This run uses the IHP SG13G2 PDK with a modified .lib file. The gates' delay, capacitance and power values were changed, so the results differ from those of the original IHP SG13G2. The other PDK files (.lef, .gds, wire RC) are unchanged.

[src/rtl/hub75_bank_scheduler.sv]
// Double-buffer bank scheduler between the SPI frame writer and HUB75 scan-out.
// Latency: rd_bank/overrun_count/stale registered (1 cycle); wr_ready/frame_pending/swap_pulse decode state.
// Backpressure: wr_ready low while a frame is in flight or pending; early starts drop the pending frame and count an overrun.
module hub75_bank_scheduler #(
   parameter int NUM_ROWS     = 16,
   parameter int STALE_FRAMES = 255,
   parameter int CNT_WIDTH    = 8
) (
   input  logic                 clk,
   input  logic                 reset,
   input  logic                 wr_frame_start,
   input  logic                 wr_frame_done,
   input  logic                 rd_row_done,
   output logic                 wr_bank,
   output logic                 rd_bank,
   output logic                 wr_ready,
   output logic                 swap_pulse,
   output logic                 frame_pending,
   output logic [3:0]           row_index,
   output logic [CNT_WIDTH-1:0] overrun_count,
   output logic                 stale
);

   typedef enum logic [1:0] {
      IDLE    = 2'd0,
      WRITING = 2'd1,
      PENDING = 2'd2,
      SWAP    = 2'd3
   } state_t;

   localparam logic [3:0]           LAST_ROW  = 4'(NUM_ROWS - 1);
   localparam logic [7:0]           STALE_MAX = 8'(STALE_FRAMES);
   localparam logic [CNT_WIDTH-1:0] CNT_MAX   = {CNT_WIDTH{1'b1}};

   state_t     state;
   state_t     state_next;
   logic       frame_end;
   logic       do_swap;
   logic       overrun_inc;
   logic [7:0] stale_cnt;
   logic [7:0] stale_cnt_next;

   // Last row of a display frame completing marks the only point a swap may happen.
   assign frame_end   = rd_row_done && (row_index == LAST_ROW);
   assign do_swap     = (state == PENDING) && frame_end;
   // Any start while a finished frame is pending or being swapped in loses a frame.
   assign overrun_inc = wr_frame_start && ((state == PENDING) || (state == SWAP));
   assign wr_bank     = ~rd_bank;

   // State register.
   always_ff @(posedge clk or posedge reset) begin
      if (reset) state <= IDLE;
      else       state <= state_next;
   end

   // Next-state logic; a swap beats a coincident writer start.
   always_comb begin
      state_next = state;
      case (state)
         IDLE:    if (wr_frame_start) state_next = WRITING;
         WRITING: if (wr_frame_done)  state_next = PENDING;
         PENDING: begin
            if (frame_end)           state_next = SWAP;
            else if (wr_frame_start) state_next = WRITING;
         end
         SWAP:    state_next = IDLE;
         default: state_next = IDLE;
      endcase
   end

   // Output decode of state.
   always_comb begin
      wr_ready      = 1'b0;
      frame_pending = 1'b0;
      swap_pulse    = 1'b0;
      case (state)
         IDLE:    wr_ready      = 1'b1;
         PENDING: frame_pending = 1'b1;
         SWAP:    swap_pulse    = 1'b1;
         default: ;
      endcase
   end

   // Scan row counter; never stalled by writer activity.
   always_ff @(posedge clk or posedge reset) begin
      if (reset)            row_index <= 4'd0;
      else if (frame_end)   row_index <= 4'd0;
      else if (rd_row_done) row_index <= row_index + 4'd1;
   end

   // Read bank flips on the swap edge so the new value appears with swap_pulse.
   always_ff @(posedge clk or posedge reset) begin
      if (reset)        rd_bank <= 1'b0;
      else if (do_swap) rd_bank <= ~rd_bank;
   end

   // Saturating dropped-frame counter.
   always_ff @(posedge clk or posedge reset) begin
      if (reset)                                    overrun_count <= '0;
      else if (overrun_inc && overrun_count != CNT_MAX) overrun_count <= overrun_count + 1'b1;
   end

   // Stale counter next value: clear on swap, count non-swapping frame ends up to the limit.
   always_comb begin
      stale_cnt_next = stale_cnt;
      if (do_swap)
         stale_cnt_next = 8'd0;
      else if (frame_end && stale_cnt != STALE_MAX)
         stale_cnt_next = stale_cnt + 8'd1;
   end

   // Stale counter and its registered flag, taken from the updated count.
   always_ff @(posedge clk or posedge reset) begin
      if (reset) begin
         stale_cnt <= 8'd0;
         stale     <= 1'b0;
      end else begin
         stale_cnt <= stale_cnt_next;
         stale     <= (stale_cnt_next == STALE_MAX);
      end
   end

endmodule

[config.mk]
export PLATFORM = ihp-sg13g2
export DESIGN_NAME = hub75_bank_scheduler
export DESIGN_NICKNAME = d
export VERILOG_FILES = /design/src/rtl/hub75_bank_scheduler.sv
export SDC_FILE = /design/constraint.sdc
export NUM_CORES = 1
export LEC_CHECK = 0
export BUFFER_PORTS_ARGS = -buffer_cell sg13g2_buf_2
export CAP_MARGIN = 10
export CELL_PAD_IN_SITES_DETAIL_PLACEMENT = 1
export CELL_PAD_IN_SITES_GLOBAL_PLACEMENT = 1
export CORE_AREA = 20 20 105 108
export CTS_CLUSTER_DIAMETER = 60
export DETAILED_ROUTE_END_ITERATION = 7
export DIE_AREA = 0 0 125 128
export LIB_FILES = /design/modified/sg13g2_stdcell_typ_1p20V_25C.lib
export PLACE_DENSITY_LB_ADDON = 0.3
export SKIP_LAST_GASP = 1
export SLEW_MARGIN = 20
export SYNTH_ARGS = -nofsm -noshare
export SYNTH_HDL_FRONTEND = slang
export SYNTH_SLANG_ARGS = --single-unit
[constraint.sdc]
create_clock -name clk -period 0.8 [get_ports clk]
set_input_delay 0.04 -clock clk [delete_from_list [all_inputs] [get_ports clk]]
set_output_delay 0.04 -clock clk [all_outputs]
set_load 0.01 [all_outputs]
[ihp-sg13g2_excerpts/config.mk]
# From ihp-sg13g2/config.mk (excerpt)
# A value set with ?= is a default, which the design's own settings replace.
export DONT_USE_CELLS += \
sg13g2_lgcp_1 \
sg13g2_sighold \
sg13g2_slgcp_1 \
sg13g2_dfrbp_2
export MIN_ROUTING_LAYER    ?= Metal2
export MAX_ROUTING_LAYER    ?= Metal5
[ihp-sg13g2_excerpts/tech.lef]
# From ihp-sg13g2/lef/sg13g2_tech.lef (excerpt)
LAYER Metal1
  TYPE ROUTING ;
  DIRECTION HORIZONTAL ;
  PITCH 0.42 ;
  WIDTH 0.16 ;
END Metal1
LAYER Metal2
  TYPE ROUTING ;
  DIRECTION VERTICAL ;
  PITCH 0.48 ;
  WIDTH 0.20 ;
END Metal2
LAYER Metal3
  TYPE ROUTING ;
  DIRECTION HORIZONTAL ;
  PITCH 0.42 ;
  WIDTH 0.20 ;
END Metal3
LAYER Metal4
  TYPE ROUTING ;
  DIRECTION VERTICAL ;
  PITCH 0.48 ;
  WIDTH 0.20 ;
END Metal4
LAYER Metal5
  TYPE ROUTING ;
  DIRECTION HORIZONTAL ;
  PITCH 0.42 ;
  WIDTH 0.20 ;
END Metal5
# From ihp-sg13g2/lef/sg13g2_stdcell.lef (excerpt)
SITE CoreSite
  CLASS CORE ;
  SIZE 0.48 BY 3.78 ;
END CoreSite
[ihp-sg13g2_excerpts/setRC.tcl]
# From ihp-sg13g2/setRC.tcl (excerpt)
# Resistance in kohm and capacitance in pF, per um of wire. Final timing uses extracted values instead.
set_layer_rc -layer Metal2 -resistance 2.53519E-03 -capacitance 1.69121E-04
set_layer_rc -layer Metal3 -resistance 1.54329E-03 -capacitance 1.82832E-04
set_layer_rc -layer Metal4 -resistance 6.31424E-04 -capacitance 1.66454E-04
set_layer_rc -layer Metal5 -resistance 6.84051E-04 -capacitance 8.57431E-05
set_wire_rc -signal -resistance 2.07259E-03 -capacitance 1.73072E-04
set_wire_rc -clock -resistance 2.48603E-03 -capacitance 1.44812E-04
[ihp-sg13g2_excerpts/modified/cells.lib]
/* Modified .lib (not the original IHP SG13G2 values) */
/* An excerpt, not the whole library; the values are the modified ones that the flow read. Cells:
   for some kinds of gate, the type with the most total area after synthesis of the first run. It
   also covers part of the worst setup path after layout of the first run. Some of that path's arcs
   have their delay table, with only the index points near the path's slews and loads. Of an arc's
   conditions, only those that set its delay on the path are kept. The other tables are samples, cut
   to their first index points. Other cells, attributes and tables are omitted. */
/* /design/modified/sg13g2_stdcell_typ_1p20V_25C.lib (modified) */
library (sg13g2_stdcell_typ_1p20V_25C) {
  delay_model : table_lookup;
  capacitive_load_unit (1,pf);
  leakage_power_unit : "1pW";
  time_unit : "1ns";
  voltage_unit : "1V";
  input_threshold_pct_fall : 50;
  input_threshold_pct_rise : 50;
  nom_voltage : 1.2;
  output_threshold_pct_fall : 50;
  output_threshold_pct_rise : 50;
  slew_lower_threshold_pct_fall : 20;
  slew_lower_threshold_pct_rise : 20;
  slew_upper_threshold_pct_fall : 80;
  slew_upper_threshold_pct_rise : 80;
  power_lut_template (POWER_7x7ds1) {
    variable_1 : input_transition_time;
    variable_2 : total_output_net_capacitance;
  }
  lu_table_template (TIMING_DELAY_7x7ds1) {
    variable_1 : input_net_transition;
    variable_2 : total_output_net_capacitance;
  }
  power_lut_template (passive_POWER_7x1ds1) {
    variable_1 : input_transition_time;
  }
  cell (sg13g2_a21o_1) {
    area : 12.7008;
    pin (X) {
      direction : "output";
      function : "((A1*A2)+B1)";
      timing () {
        related_pin : "A2";
        timing_sense : positive_unate;
        timing_type : combinational;
        when : "!B1";
        cell_fall (TIMING_DELAY_7x7ds1) {
          index_1 ("0.0186, 0.0966");
          index_2 ("0.001, 0.0234, 0.039");
          values ( \
            "0.0904977, 0.14853, 0.181092", \
            "0.118624, 0.177248, 0.209754" \
          );
        }
      }
    }
    pin (A1) {
      direction : "input";
      capacitance : 0.00206536;
      rise_capacitance : 0.00205958;
      fall_capacitance : 0.00207114;
    }
    pin (A2) {
      direction : "input";
      capacitance : 0.00213358;
      rise_capacitance : 0.00216706;
      fall_capacitance : 0.00210009;
    }
    pin (B1) {
      direction : "input";
      capacitance : 0.00200004;
      rise_capacitance : 0.00204893;
      fall_capacitance : 0.00195116;
    }
  }
  cell (sg13g2_a21oi_1) {
    area : 9.072;
    cell_leakage_power : 123.635;
    pin (Y) {
      direction : "output";
      function : "!((A1*A2)+B1)";
      internal_power () {
        related_pin : "B1";
        rise_power (POWER_7x7ds1) {
          index_1 ("0.0186, 0.0966, 0.174");
          index_2 ("0.001, 0.0234");
          values ( \
            "0.0020284, 0.00243311", \
            "0.00197463, 0.00220801", \
            "0.00211392, 0.00213877" \
          );
        }
      }
    }
    pin (A1) {
      direction : "input";
      capacitance : 0.00229058;
      rise_capacitance : 0.0022693;
      fall_capacitance : 0.00231186;
    }
    pin (A2) {
      direction : "input";
      capacitance : 0.00231761;
      rise_capacitance : 0.00235282;
      fall_capacitance : 0.0022824;
    }
    pin (B1) {
      direction : "input";
      capacitance : 0.0021875;
      rise_capacitance : 0.00224109;
      fall_capacitance : 0.00213392;
    }
  }
  cell (sg13g2_and2_1) {
    area : 9.072;
    cell_leakage_power : 126.601;
    pin (X) {
      direction : "output";
      function : "(A*B)";
      timing () {
        related_pin : "B";
        timing_sense : positive_unate;
        timing_type : combinational;
        cell_rise (TIMING_DELAY_7x7ds1) {
          index_1 ("0.0186, 0.0966, 0.174");
          index_2 ("0.001, 0.0234");
          values ( \
            "0.0538569, 0.106177", \
            "0.0773543, 0.130275", \
            "0.0933736, 0.147204" \
          );
        }
      }
    }
    pin (A) {
      direction : "input";
      capacitance : 0.00254256;
      rise_capacitance : 0.00254437;
      fall_capacitance : 0.00254074;
    }
    pin (B) {
      direction : "input";
      capacitance : 0.00253612;
      rise_capacitance : 0.0025895;
      fall_capacitance : 0.00248274;
    }
  }
  cell (sg13g2_and4_1) {
    area : 14.5152;
    pin (X) {
      direction : "output";
      function : "(A*B*C*D)";
      timing () {
        related_pin : "C";
        timing_sense : positive_unate;
        timing_type : combinational;
        cell_rise (TIMING_DELAY_7x7ds1) {
          index_1 ("0.0186, 0.0966");
          index_2 ("0.001, 0.0234");
          values ( \
            "0.103115, 0.166358", \
            "0.124629, 0.188092" \
          );
        }
      }
    }
    pin (A) {
      direction : "input";
      capacitance : 0.00236977;
      rise_capacitance : 0.0023564;
      fall_capacitance : 0.00238314;
    }
    pin (B) {
      direction : "input";
      capacitance : 0.00249579;
      rise_capacitance : 0.00253026;
      fall_capacitance : 0.00246131;
    }
    pin (C) {
      direction : "input";
      capacitance : 0.00249119;
      rise_capacitance : 0.00253497;
      fall_capacitance : 0.00244741;
    }
    pin (D) {
      direction : "input";
      capacitance : 0.00249915;
      rise_capacitance : 0.00255237;
      fall_capacitance : 0.00244592;
    }
  }
  cell (sg13g2_buf_8) {
    area : 23.5872;
    cell_leakage_power : 741.178;
    pin (X) {
      direction : "output";
      function : "A";
      timing () {
        related_pin : "A";
        timing_sense : positive_unate;
        timing_type : combinational;
        cell_rise (TIMING_DELAY_7x7ds1) {
          index_1 ("0.0186, 0.0966");
          index_2 ("0.001, 0.1872");
          values ( \
            "0.0430202, 0.0991075", \
            "0.0721324, 0.129125" \
          );
        }
      }
    }
    pin (A) {
      direction : "input";
      capacitance : 0.00753789;
      rise_capacitance : 0.00766379;
      fall_capacitance : 0.00741199;
    }
  }
  cell (sg13g2_dfrbpq_1) {
    area : 48.9888;
    cell_leakage_power : 352.256;
    pin (Q) {
      direction : "output";
      function : "IQ";
      timing () {
        related_pin : "CLK";
        timing_sense : non_unate;
        timing_type : rising_edge;
        cell_rise (TIMING_DELAY_7x7ds1) {
          index_1 ("0.0186, 0.0966");
          index_2 ("0.001, 0.0234");
          values ( \
            "0.151623, 0.214909", \
            "0.188067, 0.251911" \
          );
        }
      }
    }
    pin (CLK) {
      direction : "input";
      capacitance : 0.00288047;
      rise_capacitance : 0.00308812;
      fall_capacitance : 0.0026382;
      internal_power () {
        rise_power (passive_POWER_7x1ds1) {
          index_1 ("0.0186, 0.0966");
          values ( \
            "0.00762229, 0.00735574" \
          );
        }
      }
    }
    pin (D) {
      direction : "input";
      capacitance : 0.0014764;
      rise_capacitance : 0.00146591;
      fall_capacitance : 0.00148691;
    }
    pin (RESET_B) {
      direction : "input";
      capacitance : 0.00529013;
      rise_capacitance : 0.00530045;
      fall_capacitance : 0.00528152;
    }
    ff (IQ,IQN) {
      clear : "RESET_B'";
      clocked_on : "CLK";
      next_state : "D";
    }
  }
  cell (sg13g2_inv_1) {
    area : 5.4432;
    cell_leakage_power : 57.9629;
    pin (Y) {
      direction : "output";
      function : "!(A)";
      timing () {
        related_pin : "A";
        timing_sense : negative_unate;
        timing_type : combinational;
        cell_rise (TIMING_DELAY_7x7ds1) {
          index_1 ("0.0186, 0.0966");
          index_2 ("0.001, 0.0234");
          values ( \
            "0.0230325, 0.0950845", \
            "0.0446134, 0.142664" \
          );
        }
      }
    }
    pin (A) {
      direction : "input";
      capacitance : 0.00194987;
      rise_capacitance : 0.00198506;
      fall_capacitance : 0.00191468;
    }
  }
  cell (sg13g2_mux2_1) {
    area : 18.144;
    cell_leakage_power : 266.046;
    pin (X) {
      direction : "output";
      function : "(!S*A0)+(S*A1)";
      timing () {
        related_pin : "A0";
        timing_sense : positive_unate;
        timing_type : combinational;
        cell_rise (TIMING_DELAY_7x7ds1) {
          index_1 ("0.0186, 0.0966");
          index_2 ("0.001, 0.0234");
          values ( \
            "0.0536561, 0.101618", \
            "0.0777754, 0.125964" \
          );
        }
      }
    }
    pin (A0) {
      direction : "input";
      capacitance : 0.00194638;
      rise_capacitance : 0.00197611;
      fall_capacitance : 0.00191666;
    }
    pin (A1) {
      direction : "input";
      capacitance : 0.00201923;
      rise_capacitance : 0.00204883;
      fall_capacitance : 0.00198962;
    }
    pin (S) {
      direction : "input";
      capacitance : 0.00353522;
      rise_capacitance : 0.00356761;
      fall_capacitance : 0.00350282;
    }
  }
  cell (sg13g2_nand2_1) {
    area : 7.2576;
    cell_leakage_power : 60.9342;
    pin (Y) {
      direction : "output";
      function : "!(A*B)";
      timing () {
        related_pin : "A";
        timing_sense : negative_unate;
        timing_type : combinational;
        cell_rise (TIMING_DELAY_7x7ds1) {
          index_1 ("0.0186, 0.0966");
          index_2 ("0.001, 0.0234");
          values ( \
            "0.016357, 0.0625394", \
            "0.031468, 0.0932494" \
          );
        }
      }
    }
    pin (A) {
      direction : "input";
      capacitance : 0.00279935;
      rise_capacitance : 0.00283981;
      fall_capacitance : 0.00275889;
    }
    pin (B) {
      direction : "input";
      capacitance : 0.00288878;
      rise_capacitance : 0.00300315;
      fall_capacitance : 0.00277439;
    }
  }
  cell (sg13g2_nor2_1) {
    area : 7.2576;
    cell_leakage_power : 100.337;
    pin (Y) {
      direction : "output";
      function : "!(A+B)";
    }
    pin (A) {
      direction : "input";
      capacitance : 0.00255417;
      rise_capacitance : 0.00253023;
      fall_capacitance : 0.00257811;
    }
    pin (B) {
      direction : "input";
      capacitance : 0.00245201;
      rise_capacitance : 0.00251393;
      fall_capacitance : 0.00239009;
    }
  }
  cell (sg13g2_nor4_2) {
    area : 21.7728;
    pin (Y) {
      direction : "output";
      function : "!(A+B+C+D)";
      timing () {
        related_pin : "B";
        timing_sense : negative_unate;
        timing_type : combinational;
        cell_rise (TIMING_DELAY_7x7ds1) {
          index_1 ("0.0186, 0.0966");
          index_2 ("0.001, 0.0468, 0.078");
          values ( \
            "0.0723534, 0.259222, 0.384692", \
            "0.089605, 0.277377, 0.403098" \
          );
        }
      }
    }
    pin (A) {
      direction : "input";
      capacitance : 0.00483746;
      rise_capacitance : 0.00478157;
      fall_capacitance : 0.00489334;
    }
    pin (B) {
      direction : "input";
      capacitance : 0.00480241;
      rise_capacitance : 0.00478784;
      fall_capacitance : 0.00481698;
    }
    pin (C) {
      direction : "input";
      capacitance : 0.00476453;
      rise_capacitance : 0.00478813;
      fall_capacitance : 0.00474093;
    }
    pin (D) {
      direction : "input";
      capacitance : 0.00464853;
      rise_capacitance : 0.00480369;
      fall_capacitance : 0.00449338;
    }
  }
  cell (sg13g2_o21ai_1) {
    area : 9.072;
    cell_leakage_power : 111.443;
    pin (Y) {
      direction : "output";
      function : "!((A1+A2)*B1)";
      timing () {
        related_pin : "A1";
        timing_sense : negative_unate;
        timing_type : combinational;
        cell_fall (TIMING_DELAY_7x7ds1) {
          index_1 ("0.0186, 0.0966");
          index_2 ("0.001, 0.0234");
          values ( \
            "0.0296593, 0.0904858", \
            "0.0468558, 0.112995" \
          );
        }
      }
    }
    pin (A1) {
      direction : "input";
      capacitance : 0.00316926;
      rise_capacitance : 0.00325633;
      fall_capacitance : 0.00308218;
    }
    pin (A2) {
      direction : "input";
      capacitance : 0.00314016;
      rise_capacitance : 0.00331589;
      fall_capacitance : 0.00296444;
    }
    pin (B1) {
      direction : "input";
      capacitance : 0.00301705;
      rise_capacitance : 0.00310164;
      fall_capacitance : 0.00293246;
    }
  }
  cell (sg13g2_or2_1) {
    area : 9.072;
    cell_leakage_power : 143.619;
    pin (X) {
      direction : "output";
      function : "(A+B)";
      timing () {
        related_pin : "A";
        timing_sense : positive_unate;
        timing_type : combinational;
        cell_rise (TIMING_DELAY_7x7ds1) {
          index_1 ("0.0186, 0.0966, 0.174");
          index_2 ("0.001, 0.0234, 0.039");
          values ( \
            "0.035511, 0.0770748, 0.104438", \
            "0.0589242, 0.100818, 0.128214", \
            "0.0740231, 0.116464, 0.143835" \
          );
        }
      }
    }
    pin (A) {
      direction : "input";
      capacitance : 0.00204906;
      rise_capacitance : 0.00204122;
      fall_capacitance : 0.0020569;
    }
    pin (B) {
      direction : "input";
      capacitance : 0.00190661;
      rise_capacitance : 0.00194964;
      fall_capacitance : 0.00186357;
    }
  }
  cell (sg13g2_xor2_1) {
    area : 14.5152;
    cell_leakage_power : 166.335;
    pin (X) {
      direction : "output";
      function : "(A^B)";
      timing () {
        related_pin : "A";
        timing_sense : non_unate;
        timing_type : combinational;
        cell_rise (TIMING_DELAY_7x7ds1) {
          index_1 ("0.0186, 0.0966");
          index_2 ("0.001, 0.0234");
          values ( \
            "0.0446319, 0.144907", \
            "0.0663781, 0.170063" \
          );
        }
      }
      internal_power () {
        related_pin : "B";
        rise_power (POWER_7x7ds1) {
          index_1 ("0.0186, 0.0966, 0.174");
          index_2 ("0.001, 0.0234");
          values ( \
            "0.00408185, 0.00384134", \
            "0.00368155, 0.00364966", \
            "0.00359214, 0.00360431" \
          );
        }
      }
    }
    pin (A) {
      direction : "input";
      capacitance : 0.00465367;
      rise_capacitance : 0.00470906;
      fall_capacitance : 0.00459827;
    }
    pin (B) {
      direction : "input";
      capacitance : 0.00415984;
      rise_capacitance : 0.00422558;
      fall_capacitance : 0.0040941;
    }
  }
}
# results with the modified .lib
### Use of the excerpt's cells after synthesis of the first run

Instances and area:

| library cell | number | area of all instances (um^2) |
|---|---|---|
| dfrbpq_1 | 24 | 1175.7 |
| a21oi_1 | 13 | 117.9 |
| xor2_1 | 6 | 87.1 |
| and2_1 | 8 | 72.6 |
| and4_1 | 5 | 72.6 |
| nor2_1 | 10 | 72.6 |
| o21ai_1 | 8 | 72.6 |
| inv_1 | 13 | 70.8 |
| nand2_1 | 8 | 58.1 |
| buf_8 | 1 | 23.6 |
| nor4_2 | 1 | 21.8 |
| mux2_1 | 1 | 18.1 |
| or2_1 | 2 | 18.1 |
| a21o_1 | 1 | 12.7 |
| other types (8) | 20 | 217.7 |
| all cells | 121 | 2112.0 |

### Cell delays on the worst setup path of the routed design of the first run

Extracted parasitics: loads include the wires, and delays are computed at the effective capacitance, not at the whole load.

| launch | value |
|---|---|
| path kind | reg-to-reg |
| launch clock arrival | 0.1427 ns |

Arc by arc:

| library cell | arc | transitions | wire delay to the input (ns) | slew at the input (ns) | fanout | load (pF) | cell delay (ns) | output arrival (ns) |
|---|---|---|---|---|---|---|---|---|
| dfrbpq_1 | CLK -> Q | rise -> rise | 0.0000 | 0.0328 | 3 | 0.0105 | 0.1851 | 0.3278 |
| and4_1 | C -> X | rise -> rise | 0.0001 | 0.0504 | 3 | 0.0138 | 0.1481 | 0.4761 |
| and2_1 | B -> X | rise -> rise | 0.0001 | 0.0598 | 1 | 0.0048 | 0.0751 | 0.5513 |
| o21ai_1 | A1 -> Y | rise -> fall | 0.0000 | 0.0257 | 1 | 0.0037 | 0.0387 | 0.5900 |
| a21o_1 | A2 -> X | fall -> fall | 0.0000 | 0.0268 | 2 | 0.0094 | 0.1151 | 0.7051 |
| nor4_2 | B -> Y | fall -> rise | 0.0001 | 0.0403 | 1 | 0.0025 | 0.0835 | 0.7886 |

| end of the path | value |
|---|---|
| data arrival time | 0.7886 ns |
| data required time | 0.8255 ns |
| setup slack | 0.0368 ns |

# results with the modified .lib
==> impl_metrics.ini, run 1 <==
[timing]
fmax_mhz = 1310
rsz0062_at_grt = yes
fin_worst_skew_ns = 0.00371
final_max_slew_viol_count = 0
setup_slack_ns = 0.0368
slew_headroom_pct = 93.2
tightestPinTransition_ns = 0.171
hold_slack_ns = 0.00474
period_share_pct = 95.4
hold_viol = 0
finalSetupViolCount = 0
min_period_ns = 0.763
drv_fanout = 0

[job]
drv_cap = 0

[worst_setup_path]
crit_end = stale
timing.rr.start = stale_cnt[2]
cp.arrival_ns = 0.79
startpoint = stale_cnt[2]
required_ns = 0.83
reg2reg_to = stale
cp-start-kind = flip-flop
r2r_cells = 5
worst-setup-path-type = reg2reg
critPathCaptureType = flip-flop
critPathMaxFanout = 3
reg2reg_slack_ns = 0.04

[floorplan]
io_pins = 23
core_area_sq_mm = 0.00703
die_h_um = 128
die_area_sq_mm = 0.0160
dieWidth_um = 125
fp-row-count = 22
taps = 0
start_util_pct = 30.1

[clock_network]
worst_skew_pair.late_latency_ns = 0.14
cts_tree = done
clockRootBuffer = buf_4
clock-sinks = 24
cts_buffers = 5
ctsHoldBuffers = 0
clkTransAtPathRegs_ns = 0.04
clockBufferDepth = 2
h-tree-depth = 2

[detailed_routing]
ant_nets = 0
wire_per_inst_um = 23.1
drcViolationCount = 0
routed_via_density = 5.64
drt_wl_total_um = 4070
route.vias.total = 993
drt_pass1_iterations = 4
wl_metal3_um = 1800
routed.top_layer = Metal4
dr_wl_metal4_um = 78
wl_metal2_um = 2190
drt-initial-drc-count = 54

[layout]
drive_above_1_share_pct = 22.2
multi_input_area_sq_um = 869
num-fill-cells = 516
area.growth.synth_to_final_pct = 23.7
regArea_sq_mm = 0.00118
num-nets-final = 183
antennaDiodeCount = 0
layout_common_cells = buf_2 (25), buf_1 (25), dfrbpq_1 (23)

[power]
p_leak_nw = 327
vdd_drop_max_uv = 5000
power.density_mw_per_mm2 = 1040

[global_route]
grt_pass1_vias = 1059
grt_util_all_layers_pct = 3.59
grt_remaining_overflow = 0
grt_max_degree = 9
grt_first_pass_wirelength_um = 6280
grt_antenna_before_repair = 0

[synth]
syn_area_sq_mm = 0.00211
synth_seq_cells = 24
yosysUniqueCellTypes = 22
syn_inst = 121
yosys_warnings = 1
synth-seq-area-share_pct = 55.7
avgSynthCellArea_sq_um = 17.5
syn_nets = 126

[placed_design]
gp_congestion = 0.520
dp_hpwl_um = 3220
pre_cts_ws_ns = 0.00586
io_buffer_count = 22

[hold_path]
hp-class = in2reg

[outcome]
outcome = completed
## Yosys cell counts
cell type	count	area share, %
and4_1	5	3.4
inv_1	13	3.4
nand2b_1	2	0.86
or2_1	2	0.86
mux2_1	1	0.86
nand4_1	2	1.0
a21o_1	1	0.60
nand3_1	6	2.6
nor3_1	1	0.43
xor2_1	6	4.1
o21ai_1	8	3.4
nor2b_1	2	0.86
and3_1	1	0.60
xnor2_1	5	3.4
a21oi_1	13	5.6
nand2_1	8	2.7
dfrbpq_1	24	56
nor4_2	1	1.0
nor2_2	1	0.52
and2_1	8	3.4
buf_8	1	1.1
nor2_1	10	3.4
## routing by layer
layer	track usage, %	up-vias
Metal4	0	0
Metal1	-	534
Metal3	6.04	14
Metal2	8.68	445
Metal5	0	-
## power by group
| part | total (mW) | switching, mW | internal, mW |
|---|---|---|---|
| Combinational | 0.753 | 0.433 | 0.320 |
| Sequential | 1.53 | 0.120 | 1.41 |
| Clock | 0.436 | 0.255 | 0.180 |
## how the worst min path moves through the flow
stage / startpoint / to / slack (ns) / cells past startpoint
2_1_floorplan: wr_frame_done / state[0] / 0.10 / 1
3_3_place_gp: wr_frame_done / state[0] / 0.15 / 2
3_5_place_dp: wr_frame_done / state[0] / 0.16 / 2
4_1_cts: wr_frame_done / state[0] / 0.002 / 2
5_1_grt: wr_frame_done / state[0] / 0.002 / 2
6_report: wr_frame_done / state[0] / 0.005 / 2
## cells by family (layout without fill, tap and decap cells)
group / after synthesis / after routing / share of synthesized area [%]
AND/OR/NAND/NOR: 49 / 49 / 21.8
AO/OA/AOI/OAI: 22 / 22 / 9.62
buffers and inverters: 14 / 69 / 4.47
flip-flops: 24 / 24 / 55.7
multiplexers: 1 / 1 / 0.859
XOR/XNOR: 11 / 11 / 7.56
## sequential cells by signal, indices dropped and copies added, names as in the netlist
register,count
state,2
stale,1
row_index,4
stale_cnt,8
overrun_count,8
rd_bank,1
## through the flow
step | power, mW | area, sq um | util (%) | std cells | TNS, ns
floorplan | 1.90 | 2110 | - | 121 | 0
global placement | 2.28 | 2470 | 35.2 | 167 | 0
detailed placement | 2.31 | 2470 | 35.2 | 167 | 0
CTS | 2.76 | 2550 | 36.2 | 172 | 0
global route | 2.92 | 2610 | 37.2 | 176 | -0.0780
finish | 2.72 | 2610 | 37.2 | 176 | 0
## final cells by class
cell class,count,area share [%]
Clock buffer,5,2.78
Inverter,13,2.71
Sequential cell,24,45.1
Multi-Input combinational cell,83,33.3
Timing Repair Buffer,51,16.2
## critical path: stages (launching register included)
cell and delay [ns]:
dfrbpq_1 0.19, and4_1 0.15, and2_1 0.08, o21ai_1 0.04, a21o_1 0.12, nor4_2 0.08
## what timing repair did
action | CTS | global route
setup buffers | 0 | 4
endpoints found under the setup margin | 0 | 14
gates resized for setup | 0 | 9
No activity file was read; power rests on OpenSTA's default activity.
==> run 2: changes to the inputs <==
--- a/config.mk
+++ b/config.mk
@@ -10,6 +10,7 @@
 export CELL_PAD_IN_SITES_DETAIL_PLACEMENT = 1
 export CELL_PAD_IN_SITES_GLOBAL_PLACEMENT = 1
 export CORE_AREA = 20 20 105 108
+export CTS_BUF_LIST = sg13g2_buf_4 sg13g2_buf_8
 export CTS_CLUSTER_DIAMETER = 60
 export DETAILED_ROUTE_END_ITERATION = 7
 export DIE_AREA = 0 0 125 128
==> constraint.sdc (replaced) <==
create_clock -name clk -period 0.8 [get_ports clk]
set_input_delay 0.08 -clock clk [delete_from_list [all_inputs] [get_ports clk]]
set_output_delay 0.08 -clock clk [all_outputs]
set_load 0.01 [all_outputs]
# results with the modified .lib
==> impl_metrics.ini, run 2 (same netlist as run 1, synthesis figures left out) <==
[global_route]
grt_antenna_before_repair = 0
grt_util_all_layers_pct = 3.78
grt_pass1_vias = 1079
grt_first_pass_wirelength_um = 6640
grt_max_degree = 8
grt_remaining_overflow = 0

[floorplan]
core_area_sq_mm = 0.00703
die_h_um = 128
fp-row-count = 22
dieWidth_um = 125
die_area_sq_mm = 0.0160
io_pins = 23
start_util_pct = 30.1
taps = 0

[timing]
fin_worst_skew_ns = 0.00207
min_period_ns = 0.769
final_max_slew_viol_count = 0
tightestPinTransition_ns = 0.170
hold_viol = 0
drv_fanout = 0
period_share_pct = 96.1
finalSetupViolCount = 0
rsz0062_at_grt = yes
fmax_mhz = 1300
slew_headroom_pct = 93.2

[worst_setup_path]
critPathCaptureType = flip-flop
cp-start-kind = flip-flop
required_ns = 0.83
worst-setup-path-type = reg2reg
r2r_cells = 6
critPathMaxFanout = 5
timing.rr.start = row_index[0]
reg2reg_to = stale_cnt[7]
cp.arrival_ns = 0.80
reg2reg_slack_ns = 0.03

[clock_network]
clkTransAtPathRegs_ns = 0.03
clockRootBuffer = buf_4
clockBufferDepth = 2
cts_tree = done
clock-sinks = 24
worst_skew_pair.late_latency_ns = 0.14
cts_buffers = 5
h-tree-depth = 2

[detailed_routing]
routed_via_density = 5.60
ant_nets = 0
route.vias.total = 985
drcViolationCount = 0
drt_wl_total_um = 4060
drt-initial-drc-count = 56
drt_pass1_iterations = 3
wire_per_inst_um = 23.1

[layout]
antennaDiodeCount = 0
num-nets-final = 183
drive_above_1_share_pct = 20.5
largest_registers = overrun_count (8), stale_cnt (8), row_index (4)
layout_commonest_cell = buf_1
num-fill-cells = 513
area.growth.synth_to_final_pct = 22.7
layout_common_cells = buf_1 (26), buf_2 (25), dfrbpq_1 (23)
final_area_sq_mm = 0.00259
final_cells = 176

[hold_path]
hp-class = in2reg
min_from = wr_frame_done
worstHoldPathCells = 2
worst_hold_path.endpoint = state[0]

[placed_design]
placed_cell_area_sq_mm = 0.00247
io_buffer_count = 22
gp_congestion = 0.520
dp_hpwl_um = 3180
dp.cells = 167

[power]
power.density_mw_per_mm2 = 1050
vdd_drop_max_uv = 9990
p_leak_nw = 326

[outcome]
outcome = completed

[job]
drv_cap = 0
## run 2: area by class of cell
| class | instances | area (sq um) | area share, % |
|---|---|---|---|
| clock buffers | 5 | 72.6 | 2.80 |
| inverters | 13 | 70.8 | 2.73 |
| multi-input cells | 83 | 855 | 33.0 |
| flip-flops and latches | 24 | 1180 | 45.4 |
| repair buffers | 51 | 415 | 16.0 |
## run 2: routing by layer
layer   vias to the layer above  routed length (um)  track usage (%)
Metal5                        -                   0                0
Metal4                        0                  12                0
Metal3                        4                1770             6.15
Metal2                      444                2280             9.43
Metal1                      537                   -                -
## run 2: worst max-delay path: stages, from the launching register on
cell and delay [ns]:
dfrbpq_1 0.18, nand4_1 0.12, nor2_2 0.09, and4_1 0.12, buf_1 0.06, a21oi_1 0.06
nor2_1 0.04
## run 2: stage by stage
step | power, mW | util (%) | TNS (ns) | hold WS [ns] | setup slack (ns)
2_1_floorplan | 1.90 | - | 0 | 0.142 | 0.0249
3_3_place_gp | 2.28 | 35.2 | 0 | 0.191 | 0.0326
3_5_place_dp | 2.31 | 35.2 | 0 | 0.206 | 0.0307
4_1_cts | 2.77 | 36.2 | 0 | 0.0477 | 0.00447
5_1_grt | 2.95 | 36.9 | -0.218 | 0.0543 | -0.0413
6_report | 2.73 | 36.9 | 0 | 0.0537 | 0.0310
## run 2: worst max path at each step
stage / end / cells after the start / from / slack (ns)
6_report: stale_cnt[7] / 6 / row_index[0] / 0.03
5_1_grt: stale_cnt[7] / 6 / row_index[0] / -0.04
4_1_cts: stale_cnt[5] / 6 / row_index[2] / 0.004
3_5_place_dp: state[0] / 6 / row_index[2] / 0.03
3_3_place_gp: stale / 5 / row_index[2] / 0.03
2_1_floorplan: stale / 5 / row_index[1] / 0.02
## run 2: power by group
part | switching, mW | internal (mW)
sequential | 0.118 | 1.41
combinational | 0.440 | 0.318
clock | 0.258 | 0.180
## run 2: timing repair
action / in CTS / in global routing
setup endpoints to repair: 0 / 12
hold buffers: 0 / 0
setup buffers: 0 / 4
resized for setup: 0 / 6
==> run 3: changes to the inputs <==
--- a/config.mk
+++ b/config.mk
@@ -9,11 +9,11 @@
 export CAP_MARGIN = 10
 export CELL_PAD_IN_SITES_DETAIL_PLACEMENT = 1
 export CELL_PAD_IN_SITES_GLOBAL_PLACEMENT = 1
-export CORE_AREA = 20 20 105 108
+export CORE_AREA = 20 20 98 116
 export CTS_BUF_LIST = sg13g2_buf_4 sg13g2_buf_8
 export CTS_CLUSTER_DIAMETER = 60
 export DETAILED_ROUTE_END_ITERATION = 7
-export DIE_AREA = 0 0 125 128
+export DIE_AREA = 0 0 118 136
 export LIB_FILES = /design/modified/sg13g2_stdcell_typ_1p20V_25C.lib
 export PLACE_DENSITY_LB_ADDON = 0.3
 export SKIP_LAST_GASP = 1
==> constraint.sdc (replaced) <==
create_clock -name clk -period 0.8 [get_ports clk]
set_input_delay 0.16 -clock clk [delete_from_list [all_inputs] [get_ports clk]]
set_output_delay 0.16 -clock clk [all_outputs]
set_load 0.01 [all_outputs]
# results with the modified .lib
==> impl_metrics.ini, run 3 (same netlist as run 1, synthesis figures left out) <==
[outcome]
outcome = completed

[global_route]
grt_remaining_overflow = 0
grt_max_degree = 9
grt_antenna_before_repair = 0
grt_first_pass_wirelength_um = 6490
grt_pass1_vias = 1030
grt_util_all_layers_pct = 3.79

[worst_setup_path]
worstPathCellList = and3_2 > and2_1 > a21oi_2 > a21o_1 > nor4_2
critPathCaptureType = flip-flop
cp_slowest_cell = dfrbpq_2
cp.arrival_ns = 0.78
cp-start-kind = flip-flop
reg2reg_slack_ns = 0.04
critPathMaxFanout = 4
required_ns = 0.82
cp_slowest_stage_delay_ns = 0.19
worst-setup-path-type = reg2reg

[placed_design]
placed_cell_area_sq_mm = 0.00248
gp_congestion = 0.503
dp_hpwl_um = 3340
pre_cts_ws_ns = -0.0128
io_buffer_count = 22

[timing]
tightestPinTransition_ns = 0.161
drv_fanout = 0
fmax_mhz = 1320
final_max_slew_viol_count = 0
finalSetupViolCount = 0
min_period_ns = 0.756
rsz0062_at_grt = yes
fin_worst_skew_ns = 0.00317
slew_headroom_pct = 93.6
period_share_pct = 94.6
finalSetupTns_ns = 0
setup_slack_ns = 0.0436
hold_viol = 0

[detailed_routing]
drt_pass1_iterations = 4
drt-initial-drc-count = 61
drt_wl_total_um = 4140
route.vias.total = 983
wl_metal2_um = 2430
wire_per_inst_um = 23.6
routed_via_density = 5.62
drcViolationCount = 0
wl_metal3_um = 1670
dr_wl_metal4_um = 41
ant_nets = 0

[floorplan]
die_area_sq_mm = 0.0160
start_util_pct = 29.9
dieWidth_um = 118
taps = 0
core_area_sq_mm = 0.00705
die_h_um = 136
io_pins = 23
fp-row-count = 24

[layout]
regArea_sq_mm = 0.00118
largest_registers = overrun_count (8), stale_cnt (8), row_index (4)
fin_util_pct = 36.9
layout_commonest_cell = buf_2
area.growth.synth_to_final_pct = 23.2
drive_above_1_share_pct = 25.7
multi_input_area_sq_um = 862
antennaDiodeCount = 0
num-nets-final = 182
layout_common_cells = buf_2 (28), buf_1 (22), dfrbpq_1 (21)
final_area_sq_mm = 0.00260
num-fill-cells = 525

[clock_network]
cts_tree = done
clockBufferDepth = 2
clockRootBuffer = buf_4
clkTransAtPathRegs_ns = 0.04
clock-sinks = 24
h-tree-depth = 2
cts_buffers = 5
worst_skew_pair.late_latency_ns = 0.15

[hold_path]
hp-class = in2reg

[power]
power.density_mw_per_mm2 = 1050
p_leak_nw = 327
vdd_drop_max_uv = 7220

[job]
drv_cap = 0
run 3: report_power, final:
| group | total [mW] | internal [mW] | switching, mW |
|---|---|---|---|
| logic | 0.767 | 0.320 | 0.448 |
| clock network | 0.440 | 0.180 | 0.259 |
| registers | 1.53 | 1.42 | 0.113 |
run 3: final cells by class:
class / count / area share [%]
Timing Repair Buffer: 50 / 15.9
Sequential cell: 24 / 45.4
Multi-Input combinational cell: 83 / 33.1
Clock buffer: 5 / 2.79
Inverter: 13 / 2.79
run 3: through the flow:
stage	power, mW	instances	hold slack, ns
after CTS	2.77	172	0.121
after detailed placement	2.31	167	0.268
after global routing	2.93	175	0.121
after floorplan	1.90	121	0.222
after global placement	2.28	167	0.265
final	2.74	175	0.124
run 3: final timing paths:
path / start / endpoint / depth (start not counted)
min reg2reg: overrun_count[5] / overrun_count[5] / 2
min in group asynchronous: reset / overrun_count[5] / 2
max in group asynchronous: reset / overrun_count[0] / 3
min: wr_frame_done / state[0] / 2
max: stale_cnt[2] / stale / 5
max reg2reg: stale_cnt[2] / stale / 5
run 3: timing repair:
action,CTS,global route
setup buffers,0,3
pin swaps,0,8
hold buffers,0,0
endpoints found under the setup margin,2,10
resized for setup,2,10
run 3: layer usage:
| layer | part of all wire, % | global-route usage [%] | up-vias |
|---|---|---|---|
| Metal3 | 40 | 5.45 | 10 |
| Metal5 | 0 | 0 | - |
| Metal4 | 0.99 | 0 | 0 |
| Metal1 | - | - | 533 |
| Metal2 | 59 | 10.5 | 440 |
run 3: worst max-delay path: cells and delay by family, from the launching register on:
family	cells	cell delay, ns
DFF	1	0.19
and+or+nand+nor	3	0.29
AOI/OAI and AO/OA	2	0.15
